This design was run with modified .lib files in place of the original ASAP7 PDK's. Gate delays, capacitances and power were changed (see the excerpt below), so these are not the results of the original ASAP7. The PDK's .lef, .gds and wire RC files are unchanged.

**src/rtl/uart_rx_pkg.sv**
```systemverilog
// uart_rx_pkg -- shared helpers for the UART receiver.
//   cnt_width(n): bit width needed to hold the value n-1, with a minimum of 1.
package uart_rx_pkg;

   function automatic int cnt_width(input int n);
      int w;
      w = 1;
      while ((1 << w) < n) w++;
      return w;
   endfunction

endpackage

```
**src/rtl/uart_rx_synchronizer.sv**
```systemverilog
// synchronizer -- two-flop synchronizer for a single asynchronous bit.
//   clk   : sampling clock
//   rst   : synchronous active-high reset, loads RST_VAL into both flops
//   d     : asynchronous input
//   q     : synchronized output, two clk edges behind d
module synchronizer #(
   parameter logic RST_VAL = 1'b0
) (
   input  logic clk,
   input  logic rst,
   input  logic d,
   output logic q
);

   logic meta_q, meta_d;
   logic sync_q, sync_d;

   always_comb begin
      meta_d = d;
      sync_d = meta_q;
   end

   always_ff @(posedge clk) begin
      if (rst) begin
         meta_q <= RST_VAL;
         sync_q <= RST_VAL;
      end else begin
         meta_q <= meta_d;
         sync_q <= sync_d;
      end
   end

   assign q = sync_q;

endmodule

```
**src/rtl/uart_rx.sv**
```systemverilog
// uart_rx -- 8N1 UART receiver with data-ready handshake.
//   clk       : clock, everything on the rising edge
//   rst       : synchronous active-high reset
//   rx        : asynchronous serial line, idle high
//   go        : consumer acknowledge pulse, clears dr and overrun
//   data      : last received byte
//   dr        : data ready, held until go
//   frame_err : one-cycle pulse when the stop bit reads low
//   overrun   : sticky, set when a byte arrives while dr is still high
module uart_rx
   import uart_rx_pkg::*;
#(
   parameter int CLK_FREQ  = 10_125_000,
   parameter int BAUD_RATE = 9600
) (
   input  logic       clk,
   input  logic       rst,
   input  logic       rx,
   input  logic       go,
   output logic [7:0] data,
   output logic       dr,
   output logic       frame_err,
   output logic       overrun
);

   localparam int BIT_TIME = CLK_FREQ / BAUD_RATE;
   localparam int HALF     = BIT_TIME / 2;
   localparam int CW       = cnt_width(BIT_TIME);

   localparam logic [CW-1:0] BT_M1   = CW'(BIT_TIME - 1);
   localparam logic [CW-1:0] HALF_M1 = CW'(HALF - 1);

   localparam logic [2:0] S_IDLE      = 3'd0;
   localparam logic [2:0] S_START     = 3'd1;
   localparam logic [2:0] S_DATA      = 3'd2;
   localparam logic [2:0] S_STOP      = 3'd3;
   localparam logic [2:0] S_WAIT_HIGH = 3'd4;

   logic          rxs;
   logic [2:0]    state_q, state_d;
   logic [CW-1:0] cnt_q, cnt_d;
   logic [2:0]    bit_idx_q, bit_idx_d;
   logic [7:0]    shift_q, shift_d;
   logic [7:0]    data_q, data_d;
   logic          dr_q, dr_d;
   logic          frame_err_q, frame_err_d;
   logic          overrun_q, overrun_d;
   logic          phase_end;
   logic          byte_done;

   // Line idles high, so the synchronizer resets to 1 to avoid a fake start bit.
   synchronizer #(.RST_VAL(1'b1)) u_sync (
      .clk (clk),
      .rst (rst),
      .d   (rx),
      .q   (rxs)
   );

   assign phase_end = (cnt_q == '0);

   // State register and datapath flops
   always_ff @(posedge clk) begin
      if (rst) begin
         state_q     <= S_IDLE;
         cnt_q       <= '0;
         bit_idx_q   <= '0;
         shift_q     <= '0;
         data_q      <= '0;
         dr_q        <= 1'b0;
         frame_err_q <= 1'b0;
         overrun_q   <= 1'b0;
      end else begin
         state_q     <= state_d;
         cnt_q       <= cnt_d;
         bit_idx_q   <= bit_idx_d;
         shift_q     <= shift_d;
         data_q      <= data_d;
         dr_q        <= dr_d;
         frame_err_q <= frame_err_d;
         overrun_q   <= overrun_d;
      end
   end

   // Next-state logic
   always_comb begin
      state_d = state_q;
      case (state_q)
         S_IDLE:      if (!rxs) state_d = S_START;
         S_START:     if (phase_end) state_d = rxs ? S_IDLE : S_DATA;
         S_DATA:      if (phase_end && bit_idx_q == 3'd7) state_d = S_STOP;
         S_STOP:      if (phase_end) state_d = rxs ? S_IDLE : S_WAIT_HIGH;
         S_WAIT_HIGH: if (rxs) state_d = S_IDLE;
         default:     state_d = S_IDLE;
      endcase
   end

   assign byte_done = (state_q == S_STOP) && phase_end && rxs;

   // Counter, shifter and output logic
   always_comb begin
      cnt_d       = cnt_q;
      bit_idx_d   = bit_idx_q;
      shift_d     = shift_q;
      data_d      = data_q;
      dr_d        = dr_q;
      overrun_d   = overrun_q;
      frame_err_d = 1'b0;

      // Counter only ever decrements inside a timed phase and stops at 0.
      if (state_q == S_START || state_q == S_DATA || state_q == S_STOP) begin
         if (!phase_end) cnt_d = cnt_q - 1'b1;
      end

      case (state_q)
         S_IDLE: if (!rxs) cnt_d = HALF_M1;
         S_START: if (phase_end && !rxs) begin
            cnt_d     = BT_M1;
            bit_idx_d = '0;
         end
         S_DATA: if (phase_end) begin
            shift_d   = {rxs, shift_q[7:1]};
            cnt_d     = BT_M1;
            bit_idx_d = bit_idx_q + 3'd1;
         end
         S_STOP: if (phase_end && !rxs) frame_err_d = 1'b1;
         default: ;
      endcase

      if (go && dr_q) begin
         dr_d      = 1'b0;
         overrun_d = 1'b0;
      end

      // A same-cycle go frees the slot, so the new byte wins over overrun.
      if (byte_done) begin
         if (!dr_q || go) begin
            data_d    = shift_q;
            dr_d      = 1'b1;
            overrun_d = 1'b0;
         end else begin
            overrun_d = 1'b1;
         end
      end
   end

   assign data      = data_q;
   assign dr        = dr_q;
   assign frame_err = frame_err_q;
   assign overrun   = overrun_q;

endmodule

```
**config.mk**
```make
export PLATFORM = asap7
export DESIGN_NAME = uart_rx
export DESIGN_NICKNAME = d
export VERILOG_FILES = /design/src/rtl/uart_rx_pkg.sv /design/src/rtl/uart_rx_synchronizer.sv /design/src/rtl/uart_rx.sv
export SDC_FILE = /design/constraint.sdc
export NUM_CORES = 1
export LEC_CHECK = 0
export BUFFER_PORTS_ARGS = -buffer_cell BUFx4_ASAP7_75t_R
export CAP_MARGIN = 20
export CORE_ASPECT_RATIO = 2
export CORE_MARGIN = 1.5
export CORE_UTILIZATION = 45
export CORNER = TC
export CTS_CLUSTER_SIZE = 28
export DETAILED_ROUTE_END_ITERATION = 8
export PLACE_DENSITY = 0.7
export REMOVE_ABC_BUFFERS = 1
export SYNTH_ARGS = -nofsm -noshare
export SYNTH_HDL_FRONTEND = slang
export SYNTH_SLANG_ARGS = --single-unit
export TC_NLDM_LIB_FILES = /design/modified/asap7sc7p5t_AO_RVT_TT_nldm_211120.lib /design/modified/asap7sc7p5t_INVBUF_RVT_TT_nldm_220122.lib /design/modified/asap7sc7p5t_OA_RVT_TT_nldm_211120.lib /design/modified/asap7sc7p5t_SIMPLE_RVT_TT_nldm_211120.lib /design/modified/asap7sc7p5t_SEQ_RVT_TT_nldm_220123.lib
export TNS_END_PERCENT = 50
```
**constraint.sdc**
```tcl
# times in ps, capacitances in fF
create_clock -name clk -period 370 [get_ports clk]
set_input_delay 55.5 -clock clk [delete_from_list [all_inputs] [get_ports clk]]
set_output_delay 55.5 -clock clk [all_outputs]
set_load 2 [all_outputs]
```
**asap7_excerpts/config.mk**
```make
# From asap7/config.mk (excerpt)
# The design's config.mk overrides what is set with ?=.
export DONT_USE_CELLS          = *x1p*_ASAP7* *xp*_ASAP7*
export DONT_USE_CELLS          += SDF* ICG*
export MIN_ROUTING_LAYER       ?= M2
export MIN_CLK_ROUTING_LAYER   ?= M4
export MAX_ROUTING_LAYER       ?= M7
```
**asap7_excerpts/tech.lef**
```lef
# From asap7/lef/asap7_tech_1x_201209.lef (excerpt)
LAYER M1
  TYPE ROUTING ;
  DIRECTION VERTICAL ;
  PITCH 0.036 ;
  WIDTH 0.018 ;
END M1
LAYER M2
  TYPE ROUTING ;
  DIRECTION HORIZONTAL ;
  WIDTH 0.018 ;
  PITCH 0.045 0.036 ;
END M2
LAYER M3
  TYPE ROUTING ;
  DIRECTION VERTICAL ;
  PITCH 0.036 ;
  WIDTH 0.018 ;
END M3
LAYER M4
  TYPE ROUTING ;
  DIRECTION HORIZONTAL ;
  PITCH 0.048 ;
  WIDTH 0.024 ;
END M4
LAYER M5
  TYPE ROUTING ;
  DIRECTION VERTICAL ;
  PITCH 0.048 ;
  WIDTH 0.024 ;
END M5
LAYER M6
  TYPE ROUTING ;
  DIRECTION HORIZONTAL ;
  PITCH 0.064 ;
  WIDTH 0.032 ;
END M6
LAYER M7
  TYPE ROUTING ;
  DIRECTION VERTICAL ;
  PITCH 0.064 ;
  WIDTH 0.032 ;
  TYPE ROUTING ;
  DIRECTION VERTICAL ;
END M7
# From asap7/lef/asap7sc7p5t_28_R_1x_220121a.lef (excerpt)
SITE asap7sc7p5t
  CLASS CORE ;
  SIZE 0.054 BY 0.270 ;
END asap7sc7p5t
```
**asap7_excerpts/setRC.tcl**
```tcl
# From asap7/setRC.tcl (excerpt)
# Resistance in kohm and capacitance in fF, per um of wire. Final timing uses extracted values instead.
set_layer_rc -layer M2 -resistance 4.62311E-02 -capacitance 1.84542E-01
set_layer_rc -layer M3 -resistance 3.63251E-02 -capacitance 1.53955E-01
set_layer_rc -layer M4 -resistance 2.03083E-02 -capacitance 1.89434E-01
set_layer_rc -layer M5 -resistance 1.93005E-02 -capacitance 1.71593E-01
set_layer_rc -layer M6 -resistance 1.18619E-02 -capacitance 1.76146E-01
set_layer_rc -layer M7 -resistance 1.25311E-02 -capacitance 1.47030E-01
set_wire_rc -signal -resistance 3.23151E-02 -capacitance 1.73323E-01
set_wire_rc -clock -resistance 5.13971E-02 -capacitance 1.44549E-01
```
**asap7_excerpts/modified/cells.lib**
```liberty
/* Modified .lib (not the original ASAP7 values) */
/* Excerpt of the modified library that the flow read. It holds, for a selection of cell families,
   the type with the most total area after synthesis of run 1. It also covers part of the worst
   setup path after synthesis of run 1. Delay tables are given for some arcs of that path, cut to
   the rows and columns near its slews and loads. Of an arc's conditions, only those that set its
   delay on the path are kept. The other tables are samples, cut to their first index points. All
   files have the units and conditions of the first. Other cells, attributes and tables are omitted.
   */
/* /design/modified/asap7sc7p5t_AO_RVT_TT_nldm_211120.lib (modified) */
library (asap7sc7p5t_AO_RVT_TT_nldm_211120) {
  delay_model : table_lookup;
  capacitive_load_unit (1,ff);
  leakage_power_unit : "1pW";
  time_unit : "1ps";
  voltage_unit : "1V";
  nom_voltage : 0.7;
  lu_table_template (delay_template_7x7_x1) {
    variable_1 : input_net_transition;
    variable_2 : total_output_net_capacitance;
  }
  power_lut_template (power_template_7x7_x1) {
    variable_1 : input_transition_time;
    variable_2 : total_output_net_capacitance;
  }
  cell (AO21x1_ASAP7_75t_R) {
    area : 0.08748;
    leakage_power () {
      value : 156.52;
    }
    pin (Y) {
      direction : output;
      function : "(A1 * A2) + (B)";
      timing () {
        related_pin : "A1";
        timing_sense : positive_unate;
        timing_type : combinational;
        cell_rise (delay_template_7x7_x1) {
          index_1 ("5, 10, 20");
          index_2 ("0.72, 1.44, 2.88");
          values ( \
            "16.9968, 20.3328, 26.3947", \
            "18.1262, 21.4606, 27.5169", \
            "20.2007, 23.5387, 29.6073" \
          );
        }
      }
      internal_power () {
        related_pin : "B";
        when : "(!A1 * !A2)";
        rise_power (power_template_7x7_x1) {
          index_1 ("5, 10");
          index_2 ("0.72, 1.44");
          values ( \
            "0.136447, 0.14192", \
            "0.130831, 0.135995" \
          );
        }
      }
    }
    pin (A1) {
      direction : input;
      capacitance : 0.628308;
    }
    pin (A2) {
      direction : input;
      capacitance : 0.644123;
    }
    pin (B) {
      direction : input;
      capacitance : 0.644933;
    }
  }
}
/* /design/modified/asap7sc7p5t_INVBUF_RVT_TT_nldm_220122.lib (modified) */
library (asap7sc7p5t_INVBUF_RVT_TT_nldm_211120) {
  lu_table_template (delay_template_7x7_x1) {
    variable_1 : input_net_transition;
    variable_2 : total_output_net_capacitance;
  }
  cell (BUFx2_ASAP7_75t_R) {
    area : 0.0729;
    leakage_power () {
      value : 152.797;
    }
    pin (Y) {
      direction : output;
      function : "A";
      timing () {
        related_pin : "A";
        timing_sense : positive_unate;
        timing_type : combinational;
        cell_rise (delay_template_7x7_x1) {
          index_1 ("5, 10, 20");
          index_2 ("1.44, 2.88");
          values ( \
            "18.6816, 22.3392", \
            "20.6426, 24.2234", \
            "24.2064, 27.8114" \
          );
        }
      }
    }
    pin (A) {
      direction : input;
      capacitance : 0.432766;
    }
  }
  cell (INVx1_ASAP7_75t_R) {
    area : 0.04374;
    leakage_power () {
      value : 69.576;
    }
    pin (Y) {
      direction : output;
      function : "!A";
      timing () {
        related_pin : "A";
        timing_sense : negative_unate;
        timing_type : combinational;
        cell_rise (delay_template_7x7_x1) {
          index_1 ("5, 10, 20");
          index_2 ("0.72, 1.44");
          values ( \
            "5.52572, 7.873", \
            "6.95949, 9.29272", \
            "9.27456, 12.2149" \
          );
        }
      }
    }
    pin (A) {
      direction : input;
      capacitance : 0.663323;
    }
  }
}
/* /design/modified/asap7sc7p5t_OA_RVT_TT_nldm_211120.lib (modified) */
library (asap7sc7p5t_OA_RVT_TT_nldm_211120) {
  lu_table_template (delay_template_7x7_x1) {
    variable_1 : input_net_transition;
    variable_2 : total_output_net_capacitance;
  }
  power_lut_template (power_template_7x7_x1) {
    variable_1 : input_transition_time;
    variable_2 : total_output_net_capacitance;
  }
  cell (OA211x2_ASAP7_75t_R) {
    area : 0.11664;
    leakage_power () {
      value : 272.527;
    }
    pin (Y) {
      direction : output;
      function : "(A1 * B * C) + (A2 * B * C)";
      internal_power () {
        related_pin : "C";
        when : "(!A1 * A2 * B)";
        rise_power (power_template_7x7_x1) {
          index_1 ("5, 10");
          index_2 ("1.44, 2.88");
          values ( \
            "0.218941, 0.226133", \
            "0.216648, 0.224002" \
          );
        }
      }
    }
    pin (A1) {
      direction : input;
      capacitance : 0.53202;
    }
    pin (A2) {
      direction : input;
      capacitance : 0.56343;
    }
    pin (B) {
      direction : input;
      capacitance : 0.429255;
    }
    pin (C) {
      direction : input;
      capacitance : 0.440855;
    }
  }
  cell (OAI21x1_ASAP7_75t_R) {
    area : 0.11664;
    pin (Y) {
      direction : output;
      function : "(!A1 * !A2) + (!B)";
      timing () {
        related_pin : "B";
        timing_sense : negative_unate;
        timing_type : combinational;
        when : "(!A1 * A2)";
        cell_rise (delay_template_7x7_x1) {
          index_1 ("10, 20, 40");
          index_2 ("0.72, 1.44");
          values ( \
            "10.5675, 12.8233", \
            "13.984, 17.0643", \
            "18.602, 22.9905" \
          );
        }
      }
    }
    pin (A1) {
      direction : input;
      capacitance : 1.21252;
    }
    pin (A2) {
      direction : input;
      capacitance : 1.03822;
    }
    pin (B) {
      direction : input;
      capacitance : 1.36325;
    }
  }
}
/* /design/modified/asap7sc7p5t_SIMPLE_RVT_TT_nldm_211120.lib (modified) */
library (asap7sc7p5t_SIMPLE_RVT_TT_nldm_211120) {
  lu_table_template (delay_template_7x7_x1) {
    variable_1 : input_net_transition;
    variable_2 : total_output_net_capacitance;
  }
  cell (AND3x1_ASAP7_75t_R) {
    area : 0.08748;
    leakage_power () {
      value : 133.003;
    }
    pin (Y) {
      direction : output;
      function : "(A * B * C)";
    }
    pin (A) {
      direction : input;
      capacitance : 0.518984;
    }
    pin (B) {
      direction : input;
      capacitance : 0.486653;
    }
    pin (C) {
      direction : input;
      capacitance : 0.486015;
    }
  }
  cell (AND4x2_ASAP7_75t_R) {
    area : 0.11664;
    pin (Y) {
      direction : output;
      function : "(A * B * C * D)";
      timing () {
        related_pin : "B";
        timing_sense : positive_unate;
        timing_type : combinational;
        cell_rise (delay_template_7x7_x1) {
          index_1 ("40, 80");
          index_2 ("2.88, 5.76");
          values ( \
            "65.4217, 75.9974", \
            "76.0379, 86.9423" \
          );
        }
      }
    }
    pin (A) {
      direction : input;
      capacitance : 0.52281;
    }
    pin (B) {
      direction : input;
      capacitance : 0.485016;
    }
    pin (C) {
      direction : input;
      capacitance : 0.482841;
    }
    pin (D) {
      direction : input;
      capacitance : 0.497918;
    }
  }
  cell (AND5x1_ASAP7_75t_R) {
    area : 0.11664;
    pin (Y) {
      direction : output;
      function : "(A * B * C * D * E)";
      timing () {
        related_pin : "D";
        timing_sense : positive_unate;
        timing_type : combinational;
        cell_rise (delay_template_7x7_x1) {
          index_1 ("40, 80");
          index_2 ("5.76, 11.52, 23.04");
          values ( \
            "91.9068, 124.625, 188.103", \
            "98.8123, 131.729, 195.242" \
          );
        }
      }
    }
    pin (A) {
      direction : input;
      capacitance : 0.4536;
    }
    pin (B) {
      direction : input;
      capacitance : 0.411543;
    }
    pin (C) {
      direction : input;
      capacitance : 0.410726;
    }
    pin (D) {
      direction : input;
      capacitance : 0.411992;
    }
    pin (E) {
      direction : input;
      capacitance : 0.444421;
    }
  }
  cell (NAND2x1_ASAP7_75t_R) {
    area : 0.08748;
    leakage_power () {
      value : 165.136;
    }
    pin (Y) {
      direction : output;
      function : "(!A) + (!B)";
      timing () {
        related_pin : "A";
        timing_sense : negative_unate;
        timing_type : combinational;
        cell_rise (delay_template_7x7_x1) {
          index_1 ("5, 10");
          index_2 ("0.72, 1.44, 2.88");
          values ( \
            "11.1035, 14.2752, 20.4614", \
            "12.939, 16.2148, 22.3803" \
          );
        }
      }
    }
    pin (A) {
      direction : input;
      capacitance : 0.950576;
    }
    pin (B) {
      direction : input;
      capacitance : 0.950718;
    }
  }
  cell (NOR2x1_ASAP7_75t_R) {
    area : 0.08748;
    leakage_power () {
      value : 191.206;
    }
    pin (Y) {
      direction : output;
      function : "(!A * !B)";
      timing () {
        related_pin : "A";
        timing_sense : negative_unate;
        timing_type : combinational;
        cell_rise (delay_template_7x7_x1) {
          index_1 ("5, 10");
          index_2 ("0.72, 1.44");
          values ( \
            "11.3003, 14.7164", \
            "13.1311, 16.5741" \
          );
        }
      }
    }
    pin (A) {
      direction : input;
      capacitance : 0.881197;
    }
    pin (B) {
      direction : input;
      capacitance : 0.895118;
    }
  }
  cell (OR2x2_ASAP7_75t_R) {
    area : 0.08748;
    leakage_power () {
      value : 240.298;
    }
    pin (Y) {
      direction : output;
      function : "(A) + (B)";
    }
    pin (A) {
      direction : input;
      capacitance : 0.532053;
    }
    pin (B) {
      direction : input;
      capacitance : 0.546802;
    }
  }
  cell (OR4x1_ASAP7_75t_R) {
    area : 0.10206;
    pin (Y) {
      direction : output;
      function : "(A) + (B) + (C) + (D)";
      timing () {
        related_pin : "C";
        timing_sense : positive_unate;
        timing_type : combinational;
        cell_fall (delay_template_7x7_x1) {
          index_1 ("5, 10");
          index_2 ("0.72, 1.44");
          values ( \
            "42.0885, 46.8433", \
            "43.3159, 48.0786" \
          );
        }
      }
    }
    pin (A) {
      direction : input;
      capacitance : 0.625984;
    }
    pin (B) {
      direction : input;
      capacitance : 0.579448;
    }
    pin (C) {
      direction : input;
      capacitance : 0.575166;
    }
    pin (D) {
      direction : input;
      capacitance : 0.595594;
    }
  }
  cell (XNOR2x2_ASAP7_75t_R) {
    area : 0.16038;
    leakage_power () {
      value : 371.363;
    }
    pin (Y) {
      direction : output;
      function : "(A * B) + (!A * !B)";
      timing () {
        related_pin : "B";
        timing_sense : negative_unate;
        timing_type : combinational;
        when : "!A";
        cell_fall (delay_template_7x7_x1) {
          index_1 ("10, 20, 40, 80");
          index_2 ("1.44, 2.88");
          values ( \
            "37.0376, 40.8029", \
            "39.7677, 43.5583", \
            "43.8483, 47.6339", \
            "49.7027, 53.461" \
          );
        }
      }
    }
    pin (A) {
      direction : input;
      capacitance : 0.933749;
    }
    pin (B) {
      direction : input;
      capacitance : 0.902734;
    }
  }
}
/* /design/modified/asap7sc7p5t_SEQ_RVT_TT_nldm_220123.lib (modified) */
library (asap7sc7p5t_SEQ_RVT_TT_nldm_220123) {
  lu_table_template (delay_template_7x7) {
    variable_1 : input_net_transition;
    variable_2 : total_output_net_capacitance;
  }
  power_lut_template (passive_power_template_7x1) {
    variable_1 : input_transition_time;
  }
  cell (DFFHQNx1_ASAP7_75t_R) {
    area : 0.2916;
    leakage_power () {
      value : 351.498;
    }
    pin (QN) {
      direction : output;
      function : "IQN";
      timing () {
        related_pin : "CLK";
        timing_sense : non_unate;
        timing_type : rising_edge;
        cell_rise (delay_template_7x7) {
          index_1 ("5, 10");
          index_2 ("1.44, 2.88, 5.76");
          values ( \
            "77.6377, 89.5423, 109.504", \
            "80.2345, 92.1417, 112.1" \
          );
        }
      }
    }
    pin (CLK) {
      direction : input;
      capacitance : 0.427262;
      internal_power () {
        when : "(!D * !QN)";
        fall_power (passive_power_template_7x1) {
          index_1 ("5, 10");
          values ( \
            "0.77468, 0.770047" \
          );
        }
      }
    }
    pin (D) {
      direction : input;
      capacitance : 0.50294;
    }
    ff (IQN,IQNN) {
      clocked_on : "CLK";
      next_state : "!D";
    }
  }
}
```
The following results are with the modified .lib, not the original.
==> Word level (Yosys, flattened, before mapping) <==
Index checks and enable logic that the tools add are counted.
{ "word_totals": {"wordCells": 68, "rom_bits": 0, "ramBits": 0, "out_inout_bits": 11, "n_memories": 0, "register_bits": 38, "latchBits": 0, "input_bits": 4} }
{ "classes": {"muxes": 24, "n_addsub": 2, "shifts": 0, "n_eq_ne": 12, "reduce_logical": 19, "div_mod_pow": 0, "n_lt_le_gt_ge": 0, "mul": 0, "bitwise": 1} }
{ "op_table": {"columns": ["operator", "count"], "rows": [
  ["11-bit two-way mux", 5],
  ["11-bit one-hot mux with 3 select lines", 1],
  ["3-bit two-way mux", 8],
  ["3-bit one-hot mux with 5 select lines", 1],
  ["11-bit logical NOT", 1],
  ["11-bit by 1-bit subtractor with 11-bit output, second input constant", 1],
  ["2-bit != test, second input constant", 5],
  ["1-bit two-way mux", 7],
  ["3-bit by 2-bit equality test with 1-bit output, second input constant", 2],
  ["3-bit equality test, second input constant", 2],
  ["3-bit one-hot mux with 2 select lines", 1],
  ["1-bit logical AND", 5],
  ["5-bit AND reduction", 1],
  ["2-bit by 1-bit != test with 1-bit output, second input constant", 2],
  ["2-bit AND reduction", 2],
  ["2-bit nonzero test", 2],
  ["3-bit by 1-bit adder with 3-bit output, second input constant", 1],
  ["3-bit by 1-bit equality test with 1-bit output, second input constant", 1],
  ["3-bit logical NOT", 1],
  ["1-bit logical OR", 3],
  ["3-bit AND reduction", 1],
  ["1-bit logical NOT", 2],
  ["2-bit two-way mux", 1],
  ["2-bit OR reduction", 1],
  ["1-bit inverter", 1]
]} }

==> Logic depth before layout (Yosys ltp) <==
Gate-level depths: netlist of run 1.
{ "depth": {"depth_word": 6, "ltp_mapped": 7, "depth_no_buf": 5} }

==> Cells and area by module <==
From an unflattened synthesis of run 1, not the netlist that was laid out.
{ "unflattened": {"hier_cells": 211, "hier_area_um2": 27.221} }
{ "modules_own_cells": {"columns": ["mod", "area_per_inst_um2", "n_inst", "cells_per_inst"], "rows": [
  ["uart_rx", 26.375, 1, 205],
  ["synchronizer", 0.846, 1, 6]
]} }

==> Worst setup path after synthesis of run 1 <==
No wires, ideal clock.
{ "synth_timing": {"path_type": "register to register", "start": "register cnt_q[4]", "end": "register cnt_q[10]", "n_path_buf": 0, "setup_time_ps": 32.4, "synth_period_minus_slack_ps": 364.9, "stages_incl_launch_ff": 6, "arrival_ps": 332.5, "required_ps": 337.6, "path_slack_ps": 5.1, "cell_sequence": "DFFHQNx1 -> AND4x2 -> AND5x1 -> XNOR2x2 -> OR4x1 -> OAI21x1"} }
{ "synth_via": {"elab_chain_len": 5} }
{ "synth_rtl": {"columns": ["item", "line_no", "text"], "rows": [
  ["start, declared", "uart_rx.sv:41", "logic [CW-1:0] cnt_q, cnt_d;"],
  ["start signal, assigned", "uart_rx.sv:74", "cnt_q <= cnt_d;"],
  ["11-bit by 1-bit subtractor with 11-bit output or 11-bit logical NOT (tied branches)", "uart_rx.sv:111, uart_rx.sv:59", null],
  ["11-bit two-way mux", "uart_rx.sv:111", "if (!phase_end) cnt_d = cnt_q - 1'b1;"],
  ["11-bit two-way mux", "uart_rx.sv:110", "if (state_q == S_START || state_q == S_DATA || state_q == S_STOP) begin"],
  ["11-bit two-way mux (on tied branches)", "uart_rx.sv:120, uart_rx.sv:115, uart_rx.sv:116", null],
  ["11-bit one-hot mux with 3 select lines *", "uart_rx.sv:114", "case (state_q)"]
]} }
Mark *: on every way between the ends. The rest lies on a longest branch, timed or not.
A chain may end at the register's enable or synchronous reset.

==> Final worst setup path of run 1 <==
{ "layout_timing": {"start": "register cnt_q[2]", "end": "register data_q[7] (netlist: data[7])"} }
{ "layout_via": {"elab_chain_len": 4} }
{ "layout_rtl": {"columns": ["item", "line_no", "text"], "rows": [
  ["11-bit logical NOT", "uart_rx.sv:59", "assign phase_end = (cnt_q == '0);"],
  ["1-bit logical AND (2 in series)", "uart_rx.sv:97", "assign byte_done = (state_q == S_STOP) && phase_end && rxs;"],
  ["2-bit AND reduction (no line)", null, null],
  ["end signal, assigned", "uart_rx.sv:77", "data_q <= data_d;"],
  ["end, declared", "uart_rx.sv:44", "logic [7:0] data_q, data_d;"]
]} }
Every way passes these cells.

==> Cells and area after synthesis of run 1, for the excerpt's cell types <==
{ "synth_cells_by_type": {"columns": ["lib_cell", "count", "area_um2"], "rows": [
  ["DFFHQNx1", 38, 11.081],
  ["OA211x2", 17, 1.983],
  ["AO21x1", 15, 1.312],
  ["INVx1", 27, 1.181],
  ["XNOR2x2", 7, 1.123],
  ["NAND2x1", 9, 0.787],
  ["AND3x1", 8, 0.700],
  ["NOR2x1", 8, 0.700],
  ["BUFx2", 8, 0.583],
  ["AND4x2", 4, 0.467],
  ["AND5x1", 4, 0.467],
  ["OR2x2", 4, 0.350],
  ["OAI21x1", 2, 0.233],
  ["OR4x1", 2, 0.204],
  ["other types (20)", 56, 6.809],
  ["all cells", 209, 27.979]
]} }

==> Slew, load and delay along the worst setup path after synthesis of run 1 <==
No wires, ideal clock.
{ "synth_launch": {"path_type": "register to register", "launch_clk_at_ps": 0.0} }
{ "synth_arcs": {"columns": ["lib_cell", "pins", "edge_in_out", "input_transition_ps", "output_load_fF", "cell_delay_ps", "out_arrival_ps"], "rows": [
  ["DFFHQNx1", "CLK to QN", "rise to rise", 0.0, 3.58, 91.8, 91.8],
  ["AND4x2", "B to Y", "rise to rise", 64.3, 4.14, 76.6, 168.3],
  ["AND5x1", "D to Y", "rise to rise", 41.3, 0.90, 64.5, 232.9],
  ["XNOR2x2", "B to Y", "rise to fall", 25.9, 0.58, 38.7, 271.6],
  ["OR4x1", "C to Y", "fall to fall", 9.5, 1.36, 47.4, 319.0],
  ["OAI21x1", "B to Y", "fall to rise", 22.1, 0.50, 13.5, 332.5]
]} }
{ "synth_path_end": {"arrival_ps": 332.5, "required_ps": 337.6, "path_slack_ps": 5.1} }

The following results are with the modified .lib, not the original.
==> results by group, run 1 <==
Worst setup path
  • Crit-path cells: AND4x2, AND3x2, BUFx6f, AND2x4, NAND2x1, OA211x2
  • Worst EP required: between 400 and 500 ps
  • Worst-path maximum fanout: 15
  • WS Path Type: flop to flop
  • R2R depth: 6
  • CP arrival: 412 ps
  • Element type at the critical path start: flop
  • CP top delay family: simple AND/OR/NAND/NOR gates
  • R2R Setup Slk: 12 ps
  • Worst path bufs/invs: 1
  • CP max-delay cell: DFFHQNx1
  • Cell depth of the worst setup path: 6
  • Setup crit end kind: flop
  • CP max stage delay: between 80 and 90 ps

Clock network
  • Post_cts resized: 0
  • Worst-path clk slew: around 24 ps
  • Post-CTS Setup Inserts: 0
  • H-tree levels: 2
  • Clk buf depth: 2
  • Clock tree from TritonCTS: built
  • CTS Sinks: 38
  • Hold-fix buffers, CTS: 0
  • Clock latency on the worst-skew pair: 60 ps
  • Inserted Clock Buffers: 5
  • Clock root buffer: BUFx4

Die
  • Initial Utilization: 0.466
  • Die Height: 14.2 um
  • Die W: 8.58 um
  • Area of the core: approximately 60 um^2
  • I/O pin count: 15
  • FP Rows: 40
  • Die ar.: 121 um^2

Global route
  • Largest net degree at the start of global routing: 27
  • Number of global-route vias before repair: around 1.8k
  • All-Layer GR Usage: 0.0509
  • GR Overflow Total: 0
  • First-pass GRT wire length: about 800 um

Final layout
  • Fillers: approximately 330
  • Multi-input logic area: 14.3 um^2
  • N_diodes: 0
  • Share of layout cells above drive strength 1: 0.429
  • Flip-flop and latch area: between 10 and 15 um^2
  • Area grow syn2layout: 18.0%
  • Non-filler cells, final: between 300 and 400
  • # nets final: 241

Power
  • LEAKAGE: ~48 nW
  • Clock share of power: 0.131
  • Psw: about 0.19 mW
  • Pwr dens: about 17000 mW/mm^2
  • Sw frac: 0.331
  • Seq pwr share: 0.366
  • VDD IR max: around 12000 uV
  • Internal: around 0.38 mW
  • Comb power frac: 0.502

Timing
  • Slew Viols, Final: 0
  • Clock skew: just over 3 ps
  • Fmax: 2790 MHz
  • Crit share post-route: 0.968
  • Final Hold Vio Count: 0
  • Relative slew slack: 0.574
  • Final setup fails: 0
  • Worst-margin pin slew: between 100 and 150 ps
  • Setup TNS: 0 ps
  • Period minus WS final: roughly 360 ps
  • RSZ-0062 raised after global routing: no

Yosys
  • Ys Warns: 1
  • Syn Inst Count: 209
  • Register area share after synthesis: 0.396
  • Netlist cell types: 34
  • Avg Cell Area, Syn: roughly 0.13 um^2
  • Number of synthesized register bits: 38
  • Cell Area, Synth: approximately 28 um^2

Drt
  • Drt total wl: 492 um
  • Via density: 5.85
  • Via count: between 1.5k and 2k
  • Iter 0 DRT Violations: 26
  • Routed wl M4: around 20 um
  • DR WL/cell: between 1.5 and 2 um
  • Residual DRC: 0
  • First-pass DRT Iterations: 3
  • Routed M2 length: around 160 um
  • M3 routed WL: 297 um
  • Final ANT Viol Nets: 0

Placement
  • Placer congestion estimate: ~0.5
  • Port bufs: 14
  • DP Cell Count: 310
  • Dpl hpwl: between 300 and 400 um

Run
  • Maximum capacitance violations: 0

Min path
  • Cells on Worst Hold Path: 2
  • Hold WC Path Type: primary input to flop

Run status
  • Status: finished, final reports clean
==> cell type report <==
type,count,area share
clock buffers,5,0.0155
clock inverters,3,0.00574
inverters,27,0.0358
multi-input cells,129,0.432
flip-flops and latches,38,0.336
well taps,80,0.0706
repair buffers,36,0.105
==> metal layers <==
metal / up-vias / global-route usage / part of all wire
M7: - / 0 / 0
M6: 0 / 0 / 0
M5: 0 / 0.0215 / 0.033
M4: 14 / 0.0154 / 0.041
M3: 46 / 0.127 / 0.60
M2: 1021 / 0.0797 / 0.32
M1: 778 / - / -
==> final timing paths <==
check                               to                startpoint
hold / removal           dr$_SDFF_PP0_                       rst
hold reg to reg    u_sync.q$_SDFF_PP1_  u_sync.meta_q$_SDFF_PP1_
setup reg to reg  data[7]$_SDFFE_PP0P_       cnt_q[2]$_SDFF_PP0_
setup / recovery  data[7]$_SDFFE_PP0P_       cnt_q[2]$_SDFF_PP0_
==> worst reg2reg max path, stage by stage (launching register included) <==
cell	delay (ps)
DFFHQNx1	89
AND4x2	71
AND3x2	61
BUFx6f	33
AND2x4	38
NAND2x1	11
OA211x2	49
==> synth_stat cells (all sizes together) <==
| library cell | instances | share of area |
|---|---|---|
| AND2 | 7 | 0.024 |
| AND3 | 11 | 0.040 |
| AND4 | 10 | 0.039 |
| AND5 | 5 | 0.027 |
| AO21 | 15 | 0.047 |
| AO32 | 1 | 0.0042 |
| AOI21 | 7 | 0.029 |
| AOI211 | 2 | 0.013 |
| AOI221 | 1 | 0.0073 |
| BUF | 15 | 0.052 |
| DFFHQN | 38 | 0.40 |
| INV | 27 | 0.042 |
| NAND2 | 10 | 0.033 |
| NAND3 | 3 | 0.017 |
| NOR2 | 8 | 0.025 |
| OA21 | 12 | 0.044 |
| OA211 | 17 | 0.071 |
| OAI21 | 2 | 0.0083 |
| OR2 | 4 | 0.013 |
| OR3 | 2 | 0.0063 |
| OR4 | 2 | 0.0073 |
| OR5 | 1 | 0.0042 |
| XNOR2 | 7 | 0.040 |
| XOR2 | 2 | 0.011 |
==> power groups by stage <==
| stage | sequential, mW | combinational, mW | clock [mW] |
|---|---|---|---|
| global placement | 0.215 | 0.283 | 0 |
| floorplan | 0.223 | 0.188 | 0 |
| finish | 0.208 | 0.286 | 0.0747 |
| CTS | 0.208 | 0.284 | 0.0755 |
| detailed placement | 0.216 | 0.283 | 0 |
| global route | 0.209 | 0.294 | 0.0795 |
==> sequential cells by signal, summed over array words and instances (netlist names) <==
register,flops
overrun,1
cnt_q,11
u_sync.q,1
dr,1
u_sync.meta_q,1
data,8
bit_idx_q,3
state_q,3
shift_q,8
frame_err,1
==> cells in the final DEF (no fill, tap or decap), drive strengths merged <==
master	count
AND5	5
OA21	12
OR2	4
NAND3	3
AOI211	2
DFFHQN	38
AND2	7
XNOR2	7
INV	30
AO32	1
OA211	17
OR4	2
BUF	41
AOI221	1
AND4	10
AND3	11
OAI21	2
XOR2	2
AOI21	7
NOR2	8
OR5	1
AO21	15
OR3	2
NAND2	10
==> stage by stage <==
stage | setup WS, ps | utilization | cell area [um^2] | hold slack (ps) | total power, mW
2_1_floorplan | -30.9 | - | 26.5 | 45.3 | 0.410
3_3_place_gp | 23.6 | 0.538 | 32.3 | 66.3 | 0.498
3_5_place_dp | 18.0 | 0.538 | 32.3 | 66.9 | 0.499
4_1_cts | 13.7 | 0.550 | 33.0 | 15.8 | 0.568
5_1_grt | 3.69 | 0.550 | 33.0 | 13.6 | 0.582
6_report | 11.9 | 0.550 | 33.0 | 16.8 | 0.568
==> kinds of logic (layout without fill, tap and decap cells) <==
| logic type | after synthesis | count (layout) | share of synthesized area |
|---|---|---|---|
| DFF | 38 | 38 | 0.396 |
| AOI/OAI and AO/OA | 57 | 57 | 0.223 |
| and+or+nand+nor | 63 | 63 | 0.235 |
| buffers and inverters | 42 | 71 | 0.0943 |
| xor gates and xnor gates | 9 | 9 | 0.0516 |
No activity file was read; power rests on OpenSTA's default activity.
==> run 2: changes to the inputs <==
PLACE_DENSITY = default   (was 0.7)
PLACE_DENSITY_LB_ADDON = 0.08   (was default)
clock period = 390 ps   (was 370 ps; I/O delays follow)
The following results are with the modified .lib, not the original.
==> run 2 against run 1 <==
  * Global-route usage about the same
  * Via count shrank 2.5%
  * Count of clock-buffer cells in the layout up 1
  * Worst setup slack improved by 11 ps
  * First-iteration DRC count up 81%
  * Sequential share of layout area is 0.53 points higher
  * Critical path type unchanged
  * Largest cell class unchanged
  * Largest power group unchanged
==> results by group, run 2 (synthesis results as in run 1) <==
Placement
  • Dpl hpwl: 377 um (-0.97%)
  • Placer congestion estimate: 0.505 (-1.1%)
  • Port bufs: 14 (unchanged)

Worst setup path
  • CP max stage delay: 88 ps (about the same)
  • Crit. Startpoint: cnt_q[2]$_SDFF_PP0_
  • WS Path Type: flop to flop
  • Worst EP required: 441 ps (+18 ps)
  • Reg2reg start: cnt_q[2]$_SDFF_PP0_
  • Crit-path cells: AND4x2, AND3x2, BUFx6f, AND2x4, NAND2x1, OA211x2
  • CP arrival: 418 ps (+7 ps)
  • CP max-delay cell: DFFHQNx1
  • Element type at the critical path start: flop
  • CP top delay family: simple AND/OR/NAND/NOR gates
  • Worst-path maximum fanout: 15 (unchanged)
  • Worst path bufs/invs: 1 (unchanged)
  • Setup crit end kind: flop

Die
  • Area of the core: 60.1 um^2 (unchanged)
  • FP Rows: 40 (unchanged)
  • Die W: 8.58 um (unchanged)
  • Die ar.: 121 um^2 (unchanged)
  • I/O pin count: 15 (unchanged)
  • Die Height: 14.2 um (unchanged)
  • Initial Utilization: 0.466 (unchanged)

Clock network
  • Post_cts resized: 0 (unchanged)
  • Clock latency on the worst-skew pair: 60 ps (about the same)
  • H-tree levels: 2 (unchanged)
  • Worst-path clk slew: 22 ps (-2 ps)
  • Clock root buffer: BUFx4
  • Post-CTS Setup Inserts: 0 (unchanged)
  • Clock tree from TritonCTS: built
  • Clk buf depth: 2 (unchanged)
  • CTS Sinks: 38 (unchanged)
  • Hold-fix buffers, CTS: 0 (unchanged)
  • Inserted Clock Buffers: 5 (unchanged)

Drt
  • Final ANT Viol Nets: 0 (unchanged)
  • Via count: 1813 (-2.5%)
  • DR WL/cell: 1.57 um (+1.2%)
  • Iter 0 DRT Violations: 47 (+81%)
  • Via density: 5.83 (-0.28%)
  • Residual DRC: 0 (unchanged)
  • First-pass DRT Iterations: 2 (-1)
  • Drt total wl: 487 um (-1.0%)

Global route
  • Number of global-route vias before repair: 1818 (-1.1%)
  • Largest net degree at the start of global routing: 27 (unchanged)
  • GR Overflow Total: 0 (unchanged)
  • All-Layer GR Usage: 0.0513 (+0.000414)
  • First-pass GRT wire length: 814 um (+1.8%)

Final layout
  • Most frequent cells in the layout: DFFHQNx1, INVx1, BUFx4, OA211x2
  • Multi-input logic area: 14.3 um^2 (unchanged)
  • Flip-flop and latch area: 11.1 um^2 (unchanged)
  • N_diodes: 0 (unchanged)
  • Area grow syn2layout: 16.2%
  • Most common cell after layout, fill and taps aside: DFFHQNx1
  • Share of layout cells above drive strength 1: 0.411 (-0.0173)
  • Fillers: 330 (+0.61%)
  • # nets final: 236 (-2.1%)
  • Max reg flops: 11 (unchanged)
  • Register name with the most flops: cnt_q
  • Final core occ: 0.541 (-0.00850)

Run status
  • Status: finished, final reports clean

Timing
  • Final Hold Vio Count: 0 (unchanged)
  • Slew Viols, Final: 0 (unchanged)
  • Clock skew: 3.42 ps (+0.302 ps)
  • Fmax: 2720 MHz (-2.5%)
  • Crit share post-route: 0.942 (-0.0260)
  • Worst-margin pin slew: 133 ps (-3.96 ps)
  • Period minus WS final: 367 ps (+9.23 ps)
  • Hold_ws: 23.1 ps (+6.37 ps)
  • Relative slew slack: 0.586 (+0.0124)
  • Final setup fails: 0 (unchanged)
  • RSZ-0062 raised after global routing: no

Power
  • Pwr dens: 16400 mW/mm^2 (-5.0%)
  • LEAKAGE: 47.0 nW (-2.3%)
  • VDD IR max: 7640 uV (-34%)

Run
  • Maximum capacitance violations: 0 (unchanged)

Min path
  • Hold WC Path Type: primary input to flop
  • Worst hold start: rst
run 2: changes by cell type in the layout (fill, tap and decap cells not counted):
cell    before  now
INVx3        1    0
INVx2        2    0
BUFx3       20   15
BUFx4f       0    1
run 2: final timing paths:
path	slack, ps	depth (start not counted)	end
setup / recovery	23	6	data[7]$_SDFFE_PP0P_
hold / removal	23	2	cnt_q[3]$_SDFF_PP0_
setup reg to reg	23	6	data[7]$_SDFFE_PP0P_
hold reg to reg	67	1	u_sync.q$_SDFF_PP1_
run 2: layer usage:
metal  up-vias  part of all wire  GRT usage  wire [um]
M5           0             0.021     0.0168         10
M7           -                 0          0          0
M2         989              0.36     0.0887        174
M3          46              0.58      0.122        283
M4          12             0.039     0.0180         19
M1         766                 -          -          -
M6           0                 0          0          0
run 2: worst register-to-register path, stage by stage (launching register included):
cell and delay, ps:
DFFHQNx1 88, AND4x2 72, AND3x2 67, BUFx6f 36, AND2x4 36, NAND2x1 11
OA211x2 50
run 2: final cells by class:
type	instances	share of cell area
sequential	38	0.341
timing repair buffer	31	0.0933
clock buffer	6	0.0193
tap	80	0.0717
inverter	27	0.0363
multi-input combinational	129	0.439
run 2: stage by stage:
stage | instance area (um^2) | std cells | worst slack, ps | total power, mW | TNS (ps)
CTS | 32.5 | 311 | 25.4 | 0.532 | 0
finish | 32.5 | 311 | 22.6 | 0.532 | 0
global placement | 31.9 | 305 | 35.9 | 0.466 | 0
detailed placement | 31.9 | 305 | 30.9 | 0.467 | 0
floorplan | 26.5 | 194 | -10.9 | 0.389 | -51.9
global route | 32.5 | 311 | 16.1 | 0.545 | 0
run 2: where the power goes:
part           internal [mW]  switching [mW]
Sequential             0.190         0.00830
Combinational          0.133           0.130
Clock                 0.0377          0.0327
Total                  0.360           0.171
